## config.mk

```make
export PLATFORM = asap7
export DESIGN_NAME = instr_io_loader_flat
export DESIGN_NICKNAME = d
export VERILOG_FILES = /design/src/rtl/instr_io_loader_if.sv /design/src/rtl/instr_io_loader.sv /design/src/flat_wrapper.sv
export SDC_FILE = /design/constraint.sdc
export NUM_CORES = 1
export LEC_CHECK = 0
export BUFFER_PORTS_ARGS = -buffer_cell BUFx4_ASAP7_75t_R
export CAP_MARGIN = 25
export CORE_UTILIZATION = 39
export CORNER = BC
export CTS_BUF_LIST = BUFx16f_ASAP7_75t_R
export DETAILED_ROUTE_END_ITERATION = 10
export GPL_ROUTABILITY_DRIVEN = 0
export PLACE_DENSITY = 0.62
export SLEW_MARGIN = 0
export SYNTH_ARGS = -nofsm -noshare
export SYNTH_HDL_FRONTEND = slang
export SYNTH_SLANG_ARGS = --single-unit
```

## constraint.sdc

```tcl
# times in ps, capacitances in fF
create_clock -name clk -period 529 [get_ports clk]
set_clock_uncertainty 10 [all_clocks]
set_input_delay 52.9 -clock clk [delete_from_list [all_inputs] [get_ports clk]]
set_output_delay 52.9 -clock clk [all_outputs]
set_load 1 [all_outputs]
```

## src/rtl/instr_io_loader_if.sv

```systemverilog
// Host-side bus of the instruction streamer: preload port, run control and pad drive.
// No latency of its own; pure signal bundle.
// No backpressure: the streamer paces itself off instFlag, the host only issues strobes.
interface instr_io_loader_if #(
  parameter int AW = 4
);
  logic          load_we;
  logic [AW-1:0] load_addr;
  logic [15:0]   load_data;
  logic [AW:0]   count;
  logic          start;
  logic          instFlag;
  logic [15:0]   io_out;
  logic          io_en;
  logic [AW:0]   word_idx;
  logic          busy;
  logic          done;
  logic          overrun;

  // Host / testbench side
  modport master (
    output load_we, load_addr, load_data, count, start, instFlag,
    input  io_out, io_en, word_idx, busy, done, overrun
  );

  // Streamer side
  modport slave (
    input  load_we, load_addr, load_data, count, start, instFlag,
    output io_out, io_en, word_idx, busy, done, overrun
  );
endinterface

```

## src/rtl/instr_io_loader.sv

```systemverilog
// Streams preloaded 16-bit words onto the io pad bus, one per instFlag rise (optional IO_LOADER_LOOP_EN: wrap forever).
// Latency: word and io_en registered on the edge that samples the rise, held HOLD cycles.
// No backpressure: a rise during a drive window only sets the sticky overrun flag and is dropped.
module instr_io_loader #(
  parameter  int DEPTH = 16,
  parameter  int HOLD  = 4,
  localparam int AW    = $clog2(DEPTH)
) (
  input logic              clk,
  input logic              reset,
  instr_io_loader_if.slave bus
);

  typedef enum logic [1:0] {
    S_IDLE  = 2'd0,
    S_ARM   = 2'd1,
    S_DRIVE = 2'd2,
    S_DONE  = 2'd3
  } state_t;

  localparam logic [AW:0] DEPTH_W   = (AW+1)'(DEPTH);
  localparam logic [7:0]  HOLD_INIT = 8'(HOLD - 1);

  state_t        state_q, state_d;
  logic          flag_q;
  logic [AW:0]   cnt_q, cnt_d;
  logic [AW:0]   idx_q, idx_d;
  logic [15:0]   io_out_q, io_out_d;
  logic          io_en_q, io_en_d;
  logic [7:0]    hold_q, hold_d;
  logic          done_q, done_d;
  logic          ovr_q, ovr_d;
  logic [15:0]   mem [DEPTH];

  logic          rise;
  logic          busy;
  logic [AW:0]   eff_cnt;
  logic [AW:0]   idx_inc;
  logic          last_word;

  assign rise      = bus.instFlag & ~flag_q;
  assign busy      = (state_q == S_ARM) || (state_q == S_DRIVE);
  assign eff_cnt   = (bus.count > DEPTH_W) ? DEPTH_W : bus.count;
  assign idx_inc   = idx_q + 1'b1;
  assign last_word = (idx_inc == cnt_q);

  // Word buffer: host writes only while not streaming; deliberately not reset
  always_ff @(posedge clk) begin
    if (bus.load_we && !busy) begin
      mem[bus.load_addr] <= bus.load_data;
    end
  end

  // State and datapath registers
  always_ff @(posedge clk) begin
    if (reset) begin
      state_q  <= S_IDLE;
      flag_q   <= 1'b0;
      cnt_q    <= '0;
      idx_q    <= '0;
      io_out_q <= '0;
      io_en_q  <= 1'b0;
      hold_q   <= '0;
      done_q   <= 1'b0;
      ovr_q    <= 1'b0;
    end else begin
      state_q  <= state_d;
      flag_q   <= bus.instFlag;
      cnt_q    <= cnt_d;
      idx_q    <= idx_d;
      io_out_q <= io_out_d;
      io_en_q  <= io_en_d;
      hold_q   <= hold_d;
      done_q   <= done_d;
      ovr_q    <= ovr_d;
    end
  end

  // Next-state selection
  always_comb begin
    state_d = state_q;
    case (state_q)
      S_IDLE, S_DONE: begin
        if (bus.start) begin
          state_d = (eff_cnt != '0) ? S_ARM : S_DONE;
        end
      end
      S_ARM: begin
        if (rise) begin
          state_d = S_DRIVE;
        end
      end
      S_DRIVE: begin
        if (hold_q == '0) begin
`ifdef IO_LOADER_LOOP_EN
          state_d = S_ARM;
`else
          state_d = last_word ? S_DONE : S_ARM;
`endif
        end
      end
      default: state_d = S_IDLE;
    endcase
  end

  // Datapath updates per state: run setup, word launch, hold countdown, flags
  always_comb begin
    cnt_d    = cnt_q;
    idx_d    = idx_q;
    io_out_d = io_out_q;
    io_en_d  = io_en_q;
    hold_d   = hold_q;
    done_d   = done_q;
    ovr_d    = ovr_q;
    case (state_q)
      S_IDLE, S_DONE: begin
        io_en_d = 1'b0;
        if (bus.start && (eff_cnt != '0)) begin
          cnt_d  = eff_cnt;
          idx_d  = '0;
          done_d = 1'b0;
          ovr_d  = 1'b0;
        end else if (bus.start) begin
`ifndef IO_LOADER_LOOP_EN
          done_d = 1'b1;
`endif
        end
      end
      S_ARM: begin
        if (rise) begin
          io_out_d = mem[idx_q[AW-1:0]];
          io_en_d  = 1'b1;
          hold_d   = HOLD_INIT;
        end
      end
      S_DRIVE: begin
        // A rise here is too early for the next word; flag it and drop it
        if (rise) begin
          ovr_d = 1'b1;
        end
        if (hold_q != '0) begin
          hold_d = hold_q - 8'd1;
        end else begin
          io_en_d = 1'b0;
          if (last_word) begin
`ifdef IO_LOADER_LOOP_EN
            idx_d  = '0;
`else
            idx_d  = idx_inc;
            done_d = 1'b1;
`endif
          end else begin
            idx_d = idx_inc;
          end
        end
      end
      default: ;
    endcase
  end

  assign bus.io_out   = io_out_q;
  assign bus.io_en    = io_en_q;
  assign bus.word_idx = idx_q;
  assign bus.busy     = busy;
  assign bus.done     = done_q;
  assign bus.overrun  = ovr_q;

endmodule

```

## src/flat_wrapper.sv

```systemverilog
// flat-port wrapper written by rule: the top's interface ports become plain ports
module instr_io_loader_flat 
#(
  parameter  int DEPTH = 16,
  parameter  int HOLD  = 4,
  localparam int AW    = $clog2(DEPTH)
)
  (clk, reset, bus_load_we, bus_load_addr, bus_load_data, bus_count, bus_start, bus_instFlag, bus_io_out, bus_io_en, bus_word_idx, bus_busy, bus_done, bus_overrun);
  instr_io_loader_if #(.AW((4))) bus_i ();
  input logic clk;
  input logic reset;
  input wire logic [$bits(bus_i.load_we)-1:0] bus_load_we;
  input wire logic [$bits(bus_i.load_addr)-1:0] bus_load_addr;
  input wire logic [$bits(bus_i.load_data)-1:0] bus_load_data;
  input wire logic [$bits(bus_i.count)-1:0] bus_count;
  input wire logic [$bits(bus_i.start)-1:0] bus_start;
  input wire logic [$bits(bus_i.instFlag)-1:0] bus_instFlag;
  output wire logic [$bits(bus_i.io_out)-1:0] bus_io_out;
  output wire logic [$bits(bus_i.io_en)-1:0] bus_io_en;
  output wire logic [$bits(bus_i.word_idx)-1:0] bus_word_idx;
  output wire logic [$bits(bus_i.busy)-1:0] bus_busy;
  output wire logic [$bits(bus_i.done)-1:0] bus_done;
  output wire logic [$bits(bus_i.overrun)-1:0] bus_overrun;
  assign bus_i.load_we = bus_load_we;
  assign bus_i.load_addr = bus_load_addr;
  assign bus_i.load_data = bus_load_data;
  assign bus_i.count = bus_count;
  assign bus_i.start = bus_start;
  assign bus_i.instFlag = bus_instFlag;
  assign bus_io_out = bus_i.io_out;
  assign bus_io_en = bus_i.io_en;
  assign bus_word_idx = bus_i.word_idx;
  assign bus_busy = bus_i.busy;
  assign bus_done = bus_i.done;
  assign bus_overrun = bus_i.overrun;
  instr_io_loader #(.DEPTH(DEPTH), .HOLD(HOLD)) u_core (.clk(clk), .reset(reset), .bus(bus_i));
endmodule
```

==> results of run 1 <==
==> power by group through the flow <==
stage	sequential (W)	combinational, W	clock, W
4_1_cts	0.00171	0.00105	0.000623
5_1_grt	0.00173	0.00111	0.000644
3_5_place_dp	0.00174	0.00104	0
3_3_place_gp	0.00174	0.00104	0
2_1_floorplan	0.00170	0.000976	0
6_report	0.00171	0.00105	0.000618
==> worst paths after layout <==
check / from / end / slack (ps) / cells after the start
hold / removal: bus_instFlag / u_core.flag_q$_SDFF_PP0_ / 4 / 2
setup / recovery: u_core.bus.word_idx[1]$_SDFFE_PP0P_ / bus_word_idx[1] / 143 / 3
hold reg to reg: u_core.hold_q[7]$_SDFFE_PP0P_ / u_core.hold_q[7]$_SDFFE_PP0P_ / 35 / 2
setup reg to reg: u_core.state_q[1]$_SDFFE_PP0P_ / u_core.mem[7][14]$_DFFE_PP_ / 172 / 5
==> cell usage in the layout (no fill, tap or decap), types with 2 or more instances in the layout <==
| master | instances |
|---|---|
| AND4x1_ASAP7_75t_R | 7 |
| BUFx6f_ASAP7_75t_R | 3 |
| BUFx3_ASAP7_75t_R | 10 |
| OA31x2_ASAP7_75t_R | 17 |
| OR4x1_ASAP7_75t_R | 4 |
| OR2x2_ASAP7_75t_R | 2 |
| INVx2_ASAP7_75t_R | 4 |
| AND5x1_ASAP7_75t_R | 3 |
| DFFHQNx1_ASAP7_75t_R | 294 |
| BUFx4_ASAP7_75t_R | 54 |
| AND3x1_ASAP7_75t_R | 80 |
| AOI21x1_ASAP7_75t_R | 6 |
| OA211x2_ASAP7_75t_R | 133 |
| AO32x1_ASAP7_75t_R | 2 |
| OAI22x1_ASAP7_75t_R | 3 |
| OR3x2_ASAP7_75t_R | 3 |
| BUFx12f_ASAP7_75t_R | 2 |
| BUFx16f_ASAP7_75t_R | 18 |
| OA21x2_ASAP7_75t_R | 105 |
| AND2x2_ASAP7_75t_R | 13 |
| AND3x4_ASAP7_75t_R | 3 |
| OR3x1_ASAP7_75t_R | 52 |
| NOR2x1_ASAP7_75t_R | 153 |
| INVx1_ASAP7_75t_R | 173 |
| AO21x1_ASAP7_75t_R | 215 |
| NAND2x1_ASAP7_75t_R | 208 |
| XNOR2x2_ASAP7_75t_R | 7 |
==> through the flow <==
step                instances  total power [W]  cell area [sq um]  setup slack (ps)
floorplan                1627          0.00268                204               304
global placement         1726          0.00277                205               181
detailed placement       1726          0.00278                205               177
CTS                      1756          0.00338                212               143
global route             1761          0.00347                213               130
finish                   1761          0.00338                213               143
==> final cells by class <==
cell class | instances | share of cell area, %
multi-input combinational | 1026 | 46.8
sequential | 296 | 40.6
timing repair buffer | 72 | 3.73
inverter | 169 | 3.49
clock buffer | 17 | 2.56
tap | 168 | 2.30
clock inverter | 13 | 0.514
==> flip-flops by register name (all words and copies together) (netlist names), 2 cells and up <==
signal / count
u_core.hold_q: 8
u_core.cnt_q: 5
u_core.bus.io_out: 16
u_core.bus.word_idx: 5
u_core.mem: 256
u_core.state_q: 2
==> routing by layer <==
metal	up-vias	part of all wire, %	track usage [%]	wire length, microns
M3	616	47	16.5	2090
M1	5315	-	-	-
M2	7694	44	22.1	1960
M7	-	0	0	0
M5	0	1.5	0.929	69
M4	50	8.1	1.61	361
M6	0	0	0	0
==> repair_timing <==
item / in CTS / in global routing
hold buffers: 0 / 1
setup buffers: 0 / 0
endpoints found under the hold margin: 0 / 1
==> kinds of logic after synthesis <==
| kind of cell | synth area share [%] |
|---|---|
| compound gates | 25.0 |
| flops | 42.3 |
| buf+inv | 8.89 |
| xor+xnor | 0.714 |
| simple gates | 23.2 |
==> impl.org, run 1 <==
** Run status
- The flow ran to the end, and the final reports show no timing, DRC or antenna violations.

** STA
- The number of hold violations in the final report came to 0.
- On the final layout, the worst hold slack is 3.89 ps.
- Setup violations remaining at the end of the flow were counted as 0.
- Setup total negative slack on the finished layout was measured at 0 ps.
- Subtracting the final worst setup slack from the clock period gives 386 ps.
- In the finished design, the share of the clock period the worst path needs comes to 73.0%.
- In this run the tightest slew margin relative to its limit is 35.3%.
- Setup repair after global routing missed its margin :: no
- Fin. max-slew vios :: 0
- Based on the critical path, the design can be clocked at up to 2590 MHz.
- Slew @ Worst Pin :: 207 ps

** Yosys
- After synthesis, the cell types taking the most area are DFFHQNx1_ASAP7_75t_R (42%), AO21x1_ASAP7_75t_R (9.2%), NAND2x1_ASAP7_75t_R (8.9%).
- In the post-synthesis netlist, the cell with the most instances is DFFHQNx1_ASAP7_75t_R.
- The mapped netlist covers 204 sq um.
- For this run, the number of Yosys warnings is 1.
- The commonest cells after synthesis are DFFHQNx1_ASAP7_75t_R (296), AO21x1_ASAP7_75t_R (215), NAND2x1_ASAP7_75t_R (208).
- Flop and latch count out of synthesis :: 296
- Area share of the largest cell type after synthesis :: 42.3%
- Number of distinct library cells after synthesis :: 36
- Mean instance size in the synthesized netlist :: 0.125 sq um
- Of all cell types, the one taking the most synthesized area is DFFHQNx1_ASAP7_75t_R.
- Synth Flop Type :: DFFHQNx1_ASAP7_75t_R
- Fraction of registers with async set/reset :: 0%
- Synthesized netlist net count :: 1657
- Post-synthesis sequential area ratio :: 42.3%
- In the synthesized netlist, the number of instances is 1627.

** Clock tree
- TritonCTS built the clock tree.
- In this run the number of H-tree levels came out at 1.
- Quantity of gates resized following cts :: 0
- Cts bufs inserted :: 17
- At the later pin of the worst-skew pair, clock insertion delay measures 58 ps.
- Maximum number of buffers from clock root to sink :: 3
- The tree built by TritonCTS fans out to 296 sinks.
- CTS placed an instance of BUFx16f_ASAP7_75t_R at the clock tree root.
- Clk slew on worst S/H paths :: 14 ps

** Pwr
- Per report_power, the combinational group accounts for 31.2% of the total.
- In this run the power density over the cells is 15900 nW/um^2.
- Cell internal power dissipation :: 0.00238 W
- Reported leakage power :: 134 nW
- The analysis attributes to net switching a power of 0.000995 W.
- Power share of the clock group :: 18.3%
- Max rail drop VDD :: 4.76 mV
- Switching portion of total power :: 29.5%
- Sequential cells account for 50.5% of the total power.

** Place
- Detailed placer's ending HPWL :: 2670 microns
- Number of port buffers :: 54

** Run
- Max-capacitance violation count :: 0

** Worst setup path
- Critical path's slowest cell :: INVx1_ASAP7_75t_R
- Cells along the critical path :: INVx1 > BUFx6f > BUFx4
- STA puts the critical path data arrival time at 323 ps.
- The critical path contains buffers and inverters numbering 3 combined.
- The largest single stage delay on the critical path is 95 ps.
- WS Path Type :: register to output port
- Critical path's top delay family :: buffers and inverters
- For the worst setup path, the data required time is 466 ps.
- Category of the worst setup path launch point :: register
- Endpoint type of the worst setup path :: output port
- Worst-path fanout max :: 41

** Die
- IO Pins :: 55
- From bottom edge to top edge, the die measures 24.9 microns.
- Core Rows :: 84
- Die Span X :: 24.9 microns
- The die covers 619 sq um.
- Area of the placeable core :: 518 sq um
- Once the floorplan was initialized, standard cells occupied 39.4% of the core.

** Drt
- Total vias in the final route :: 13700
- DRC viols :: 0
- The count of nets left with antenna violations once routing finished came out at 0.
- Before antenna repair, the detailed router went through 4 iterations.
- Wires add up to 4480 microns.
- After detailed routing, the number of vias per cell comes to 7.77.
- Dividing the detail-routed wire length by the instance count gives 2.55 microns.
- In this run, the number of DRC markers left after iteration 0 of detailed routing was 331.

** Layout
- Core Util, Final :: 41.1%
- Area growth from synthesis to layout :: 4.27%
- Ratio of cells with drive above 1 in the final layout :: 24.2%
- Total area of sequential cells :: 86.4 sq um
- Count of inserted antenna diode cells :: 0
- Counting the fill cells in the layout gives 2482.
- At the end of the flow, the number of nets in the layout was 1612.
- The multi-input combinational cells in the finished layout cover a total of 99.7 sq um.

** Global route
- The first global-routing pass estimated 6640 microns of wire.
- Largest net degree at the start of global routing :: 79
- Total global routing track utilization :: 8.49%
- Number of global-route vias before repair :: 11700
- Remaining Overflow, GRT :: 0

** Hold path
- Worst hold-check path type :: input port to register
(Power assumes the default switching activity.)
==> run 2: changes to the inputs <==
Settings changed: ABC_AREA from default to 1.
Clock period 529 ps to 380 ps, I/O delays scaled along.
==> run 2 against run 1 <==
  * Power increased by 55%
  * Area after synthesis up 0.72%
  * Count of clock-buffer cells in the layout rose by 1
  * Non-clock buffer count is 21 higher
  * Flip-flop and latch count stayed put
  * Synthesized cell count fell by 3.1%
  * Combinational power is 77% higher
==> impl.org, run 2 <==
** STA
- Min cycle time layout :: 286 ps
- Setup repair after global routing missed its margin :: no
- The max-slew violation count came to 0 (unchanged).
- Of the available clock period, the critical path in the final layout requires 75.2%.
- The sum of negative setup slack is 0 ps (unchanged).
- Top achievable clock speed :: 3500 MHz
- Slew @ Worst Pin :: 140 ps (-67.0 ps)
- The relative slew slack was 56.2% (+21 points).
- Number of failing hold endpoints at the final stage :: 0 (unchanged)
- Setup Viol. Count Final :: 0 (unchanged)

** Pwr
- The share of total power in combinational logic was 35.5% (+4.3 points).
- Power share of the clock group :: 16.6% (-1.7 points)
- Power density over the cells :: 24400 nW/um^2 (+54%)
- Net switching power figure :: 0.00164 W (+65%)
- The maximum vdd drop was 5.46 mV (+15%).
- Switching portion of total power :: 31.3% (+1.8 points)
- Reported leakage power :: 132 nW (-2.0%)
- Sequential group share of total power :: 47.9% (-2.6 points)
- Cell internal power dissipation :: 0.00359 W (+51%)

** Yosys
- Adder-cell share of the synthesized area :: 0% (unchanged)
- Area share of the largest cell type after synthesis :: 42.0% (-0.30 points)
- Netlist Area Pre-Place :: 206 sq um (+0.72%)
- Top cells by area, synth :: DFFHQNx1_ASAP7_75t_R (42%), OA21x2_ASAP7_75t_R (11%), NAND2x1_ASAP7_75t_R (8.8%)
- The fraction of registers with async set/reset was 0% (unchanged).
- Number of distinct library cells after synthesis :: 32 (-11%)
- The number of storage elements in the synthesis netlist came to 296 (unchanged).
- Post-synthesis sequential area ratio :: 42.0% (-0.30 points)
- The total nets after synthesis is 1607 (-3.0%).
- Synth Flop Type :: DFFHQNx1_ASAP7_75t_R
- The xor-xnor portion of the synthesized cell area is 0.156% (-0.56 points).
- Mean instance size in the synthesized netlist :: 0.130 sq um (+3.9%)
- The synthesis warning total is 1 (unchanged).
- The number of standard cells after synthesis is 1577 (-3.1%).
- Compound-gate portion of the synthesized area :: 30.2% (+5.2 points)
- By count the netlist is led by DFFHQNx1_ASAP7_75t_R (296), OA21x2_ASAP7_75t_R (226), NAND2x1_ASAP7_75t_R (207).
- Fraction of the mapped netlist area in simple logic gates :: 19.3% (-3.9 points)
- Library cell occupying the most area in the post-synthesis netlist :: DFFHQNx1_ASAP7_75t_R
- Count leader, synth :: DFFHQNx1_ASAP7_75t_R
- Main combinational cell family by area after synthesis :: compound AO/OA/AOI/OAI gates

** Global route
- The first-pass GRT wire length came to 6910 microns (+4.0%).
- The pin count of the biggest net entering global routing came to 73 (-7.6%).
- The global-route usage over all layers is 8.82% (+0.34 points).
- The number of global-route vias before repair came to 12200 (+4.1%).
- The total congestion overflow was 0 (unchanged).

** Die
- Die Span X :: 25.0 microns (+0.33%)
- The core region area is 519 sq um (+0.24%).
- Chip Height :: 25.0 microns (+0.33%)
- The number of top-level design ports was 55 (unchanged).
- Initial Utilization :: 39.6% (+0.19 points)
- Die area :: 623 sq um (+0.66%)
- The number of cell rows was 84 (unchanged).

** Layout
- From synthesis to final layout, the design area changed by 4.40%.
- The number of nets in the finished design is 1602 (-0.62%).
- The ratio of cells with drive above 1 in the final layout is 25.3% (+1.1 points).
- The flip-flop count of the largest register, all copies and words added was 256 (unchanged).
- Most frequent standard cell in the layout excluding fill and tap cells :: DFFHQNx1_ASAP7_75t_R
- The library cells used most frequently in the layout, excluding fill and tap cells, are DFFHQNx1_ASAP7_75t_R (295), OA21x2_ASAP7_75t_R (226), NAND2x1_ASAP7_75t_R (207), AO21x1_ASAP7_75t_R (186), NOR2x1_ASAP7_75t_R (153).
- The number of antenna repair diodes was 0 (unchanged).
- Most flop-heavy register :: u_core.mem
- The area of all placed cells without fillers came to 215 sq um (+0.85%).
- The number of cells in the finished layout apart from fillers came to 1747 (-0.80%).

** Drt
- The number of iterations in the first detailed-routing pass came to 4 (unchanged).
- The detail-routed net length per standard cell came to 2.61 microns (+2.6%).
- Routed via count divided by cell count :: 7.69 (-0.96%)
- Total vias in the final route :: 13400 (-1.7%)
- The number of DRC violations after detailed routing was 0 (unchanged).
- The final routed wirelength across all metal layers was 4560 microns (+1.7%).
- Iteration-0 DRC Markers :: 236 (-29%)
- Antenna-violating nets left :: 0 (unchanged)

** Hold path
- The worst hold path terminates at u_core.hold_q[0]$_SDFFE_PP0P_.
- The cell depth of the worst min-delay path was 2 (unchanged).
- Critical hold path startpoint :: reset
- Worst hold-check path type :: input port to register

** Worst setup path
- The arrival time at the worst endpoint was 238 ps (-85 ps).
- The data required time of the critical path is 332 ps (-134 ps).
- Endpoint of the worst-slack reg-to-reg timing path :: u_core.bus.io_out[6]$_SDFFE_PP0P_
- R2r startpoint :: u_core.bus.word_idx[1]$_SDFFE_PP0P_
- Category of the worst setup path launch point :: register
- The length in cells of the worst reg-to-reg path is 8 (+3).
- The highest fanout seen on the critical path was 40 (-2.4%).
- The critical path is of the register to output port type.
- The setup slack on the worst flop-to-flop path came to 121 ps (-51 ps).
- Endpoint type of the worst setup path :: output port

** Clock tree
- Post-CTS setup-driven buffer insertion count :: 0 (unchanged)
- Root Buffer Master :: BUFx16f_ASAP7_75t_R
- The clock latency reported for the late side of the worst-skew pair came to 58 ps (about the same).
- Clk slew on worst S/H paths :: 19 ps (+4 ps)
- CTS tree :: done
- Quantity of gates resized following cts :: 0 (unchanged)
- The deepest level of the CTS H-tree came to 1 (unchanged).
- The number of sinks driven by the clock tree was 296 (unchanged).
- The number of clock buffers inserted by TritonCTS is 17 (unchanged).
- Maximum number of buffers from clock root to sink :: 3 (unchanged)

** Place
- Detailed placer's ending HPWL :: 2870 microns (+7.3%)
- The placement-stage cell area was 207 sq um (+0.77%).
- Number of port buffers :: 54 (unchanged)
- The placed cell count was 1700 (-1.5%).

** Run
- The count of max-cap constraint violations is 0 (unchanged).

** Run status
- Outcome :: finished clean
run 2: cell types whose count changed after synthesis, sizes merged, moves of 30 or more:
cell	delta
AND3	-58
AOI21	+75
INV	-30
OA21	+121
OA211	-131
OAI21	+55
OR3	-55
run 2: cell families (layout without fill, tap and decap cells):
| logic type | Yosys count | count (layout) |
|---|---|---|
| xor+xnor | 2 | 2 |
| simple gates | 427 | 427 |
| compound gates | 596 | 596 |
| buf+inv | 256 | 258 |
| flops | 296 | 296 |
run 2: final cells by class:
class                      count  area [sq um]
sequential                   296          86.3
multi-input combinational   1025           102
inverter                     139          6.23
tap                          168          4.90
fill                        2493           305
clock buffer                  18          5.77
timing repair buffer          93          8.85
clock inverter                 8         0.583
run 2: worst max-delay path by stage:
stage	startpoint	endpoint	slack [ps]	depth (start not counted)
floorplan	u_core.state_q[1]$_SDFFE_PP0P_	u_core.mem[6][5]$_DFFE_PP_	173	8
global placement	u_core.bus.word_idx[1]$_SDFFE_PP0P_	u_core.bus.io_out[6]$_SDFFE_PP0P_	120	8
detailed placement	u_core.bus.word_idx[1]$_SDFFE_PP0P_	u_core.bus.io_out[6]$_SDFFE_PP0P_	119	8
CTS	u_core.bus.word_idx[1]$_SDFFE_PP0P_	bus_word_idx[1]	103	3
global route	u_core.bus.word_idx[1]$_SDFFE_PP0P_	bus_word_idx[1]	87	3
finish	u_core.bus.word_idx[1]$_SDFFE_PP0P_	bus_word_idx[1]	94	3
run 2: critical path, stage by stage (launching register included):
cell and delay [ps]:
DFFHQNx1_ASAP7_75t_R 60, INVx2_ASAP7_75t_R 28, BUFx6f_ASAP7_75t_R 28, BUFx4_ASAP7_75t_R 37
run 2: through the flow:
stage / hold WS [ps] / util (%) / setup slack (ps) / total power [W]
CTS: 0.317 / 41.3 / 103 / 0.00524
global placement: 26.6 / 39.8 / 120 / 0.00438
floorplan: 25.2 / - / 173 / 0.00420
finish: 1.91 / 41.3 / 94.4 / 0.00523
global route: 0.00270 / 41.3 / 86.8 / 0.00539
detailed placement: 26.7 / 39.8 / 119 / 0.00439
run 2: power groups by stage:
stage	sequential [W]	combinational, W	clock (W)
after floorplan	0.00252	0.00169	0
after global placement	0.00255	0.00183	0
after detailed placement	0.00255	0.00184	0
after CTS	0.00251	0.00186	0.000876
after global routing	0.00253	0.00195	0.000908
final	0.00251	0.00186	0.000869
run 2: what timing repair did:
action                     in CTS  in global routing
hold endpoints to repair      149                  0
setup endpoints to repair       0                  0
hold buffers                   21                  0
run 2: layer usage:
layer  wire length [microns]  share of wire (%)  track usage, %
M2                      2000                 44            22.5
M3                      2130                 47            17.4
M4                       348                7.6            1.61
M5                        79                1.7            1.27
M6                         0                  0               0
M7                         0                  0               0
==> run 3: changes to the inputs <==
Clock period 380 ps to 270 ps, I/O delays scaled along.
==> run 3 against run 2 <==
  * Core utilization up 1.4 points
  * Cell count increased by 4.3%
  * Register-to-register slack got worse by 87 ps
  * Global-route usage down 0.052 points
  * Flip-flop and latch count unchanged
  * Clock power grew 39%
  * Die area is the same
==> impl.org, run 3 (synthesis results as in run 2) <==
** Drt
- M4 wire length :: 319 microns (-8.3%)
- Antenna-violating nets left :: 0 (unchanged)
- The number of iterations in the first detailed-routing pass was 3 (-1).
- Routed via count divided by cell count :: 7.52 (-2.2%)
- DRC viols :: 0 (unchanged)
- The initial detailed-routing violation count is 296 (+25%).
- Top routing layer used :: M5
- Routed wire length on M3 :: 2130 microns (-0.14%)
- The final routed wirelength across all metal layers came to 4570 microns (about the same).
- Routed wirelength normalized by instance count :: 2.51 microns (-4.1%)
- The via count was 13700 (+2.0%).
- Routed M2 length :: 2040 microns (+2.0%)

** Place
- Number of port buffers :: 54 (unchanged)
- Cell total after placement :: 1733 (+1.9%)
- Detailed placer's ending HPWL :: 3010 microns (+4.8%)

** Worst setup path
- Cells along the critical path :: INVx2 > BUFx6f > BUFx4
- WS Path Type :: register to output port
- Critical path's top delay family :: buffers and inverters
- Required time reported for the critical path endpoint :: 233 ps (-99 ps)
- The worst setup path is captured at an output port.
- Delay of the slowest critical-path stage :: 54 ps (-6 ps)
- The arrival time at the worst endpoint is 214 ps (-24 ps).
- The count of buffer and inverter cells on the critical path came to 3 (unchanged).
- The setup slack on the worst flop-to-flop path came to 34 ps (-87 ps).
- The largest individual stage delay along the critical path comes from the cell DFFHQNx2_ASAP7_75t_R.
- The worst setup path is launched from a register.
- Worst-path fanout max :: 40 (unchanged)

** Layout
- Most frequent standard cell in the layout excluding fill and tap cells :: DFFHQNx1_ASAP7_75t_R
- Number of filler cells placed in the layout :: 2483 (-0.40%)
- Count of inserted antenna diode cells :: 0 (unchanged)
- Total area of sequential cells :: 86.3 sq um (unchanged)
- Top library cells by usage in the layout, fill and taps aside :: DFFHQNx1_ASAP7_75t_R (295), OA21x2_ASAP7_75t_R (226), NAND2x1_ASAP7_75t_R (207), AO21x1_ASAP7_75t_R (186), NOR2x1_ASAP7_75t_R (153)
- Ratio of cells with drive above 1 in the final layout :: 28.6% (+3.3 points)
- Area used by multi-input combinational logic :: 102 sq um (unchanged)
- u_core.mem holds more flip-flops than any other register.
- Area growth from synthesis to layout :: 7.84%
- Flip-flop count of the largest register, all copies and words added :: 256 (unchanged)
- The number of cells in the finished layout apart from fillers was 1822 (+4.3%).
- The number of nets in the finished design was 1674 (+4.5%).

** Die
- Area of the placeable core :: 519 sq um (unchanged)
- The vertical extent of the die came to 25.0 microns (unchanged).
- Die Span X :: 25.0 microns (unchanged)
- The starting utilization of the core area came to 39.6% (unchanged).
- The number of cell rows was 84 (unchanged).
- Die area :: 623 sq um (unchanged)
- IO Pins :: 55 (unchanged)

** Global route
- Number of global-route vias before repair :: 12100 (-0.82%)
- The first-pass GRT wire length is 6870 microns (-0.52%).
- Total global routing track utilization :: 8.77% (-0.052 points)
- Remaining Overflow, GRT :: 0 (unchanged)
- Largest net degree at the start of global routing :: 48 (-34%)

** STA
- Top achievable clock speed :: 3990 MHz
- Max-slew headroom at the worst pin :: 70.5% (+14 points)
- The final setup violation count is 0 (unchanged).
- Setup repair after global routing left no endpoint under its margin.
- Slew @ Worst Pin :: 94.3 ps (-45.9 ps)
- Number of failing hold endpoints at the final stage :: 0 (unchanged)
- Of the available clock period, the critical path in the final layout requires 92.9%.
- Total Negative Setup Slacks :: 0 ps (unchanged)
- Min cycle time layout :: 251 ps
- The max-slew violation count is 0 (unchanged).

** Pwr
- Max rail drop VDD :: 8.17 mV (+50%)
- The total chip power was 0.00738 W (+41%).
- The power per standard cell area came to 33300 nW/um^2 (+37%).
- Reported leakage power :: 141 nW (+7.3%)

** Clock tree
- TritonCTS Sinks :: 296 (unchanged)
- CTS HTree Levels :: 1 (unchanged)
- Post-CTS setup-driven buffer insertion count :: 0 (unchanged)
- CTS placed an instance of BUFx16f_ASAP7_75t_R at the clock tree root.
- Cts bufs inserted :: 17 (unchanged)
- Clk slew on worst S/H paths :: 14 ps (-5 ps)
- The clock latency reported for the late side of the worst-skew pair was 58 ps (about the same).
- Maximum number of buffers from clock root to sink :: 3 (unchanged)
- TritonCTS built the clock tree.

** Run
- Max-capacitance violation count :: 0 (unchanged)

** Run status
- The run finished with clean final reports.

** Hold path
- In this run the worst hold path is classified as input port to register.
## run 3: changes by cell type in the layout (fill, tap and decap cells not counted), sizes merged
cell     before  now
CKINVDC       0    1
BUF         111  182
INV         147  150
## run 3: what timing repair did
item                      4_1_cts  5_1_grt
hold endpoints to repair      194        0
gates resized for setup         0        0
hold buffers                   60        0
## run 3: worst register-to-register path, stage by stage, from the launching register on
cell                  delay (ps)
DFFHQNx1_ASAP7_75t_R          51
INVx3_ASAP7_75t_R             12
NAND2x2_ASAP7_75t_R           15
AND3x4_ASAP7_75t_R            27
AND3x4_ASAP7_75t_R            30
NAND2x2_ASAP7_75t_R            9
BUFx6f_ASAP7_75t_R            19
NAND2x1_ASAP7_75t_R           41
OA21x2_ASAP7_75t_R            18
## run 3: stage by stage
step	hold WS, ps	cell area (sq um)	setup WS [ps]	util (%)
after floorplan	19.2	206	63.4	-
after detailed placement	27.8	211	33.0	40.6
after CTS	0.101	222	17.2	42.7
final	3.08	222	19.1	42.7
after global placement	26.2	211	35.4	40.6
after global routing	0.278	222	14.3	42.7
## run 3: layout make-up
| type | count | share of cell area [%] |
|---|---|---|
| clock inverters | 12 | 0.487 |
| repair buffers | 165 | 7.10 |
| clock buffers | 17 | 2.46 |
| inverters | 139 | 2.81 |
| multi-input cells | 1025 | 46.0 |
| well taps | 168 | 2.21 |
| flip-flops and latches | 296 | 38.9 |
## run 3: power breakdown
group          internal [W]  total, W  switching (W)
clock network      0.000597   0.00121       0.000615
registers           0.00304   0.00353       0.000500
logic               0.00143   0.00264        0.00121
## run 3: path summary, 6_finish.rpt
check                                      startpoint                           end  depth (start not counted)
setup / recovery  u_core.bus.word_idx[0]$_SDFFE_PP0P_               bus_word_idx[0]                          3
hold / removal                       bus_load_data[0]    u_core.mem[9][0]$_DFFE_PP_                          3
setup reg to reg       u_core.state_q[1]$_SDFFE_PP0P_   u_core.mem[13][9]$_DFFE_PP_                          8
hold reg to reg          u_core.bus.done$_SDFFE_PP0P_  u_core.bus.done$_SDFFE_PP0P_                          1
## run 3: per-layer routing
metal	track usage, %	vias up
M1	-	5328
M2	23.0	7755
M3	17.1	583
M4	1.28	44
M5	1.23	0
M6	0	0
M7	0	-
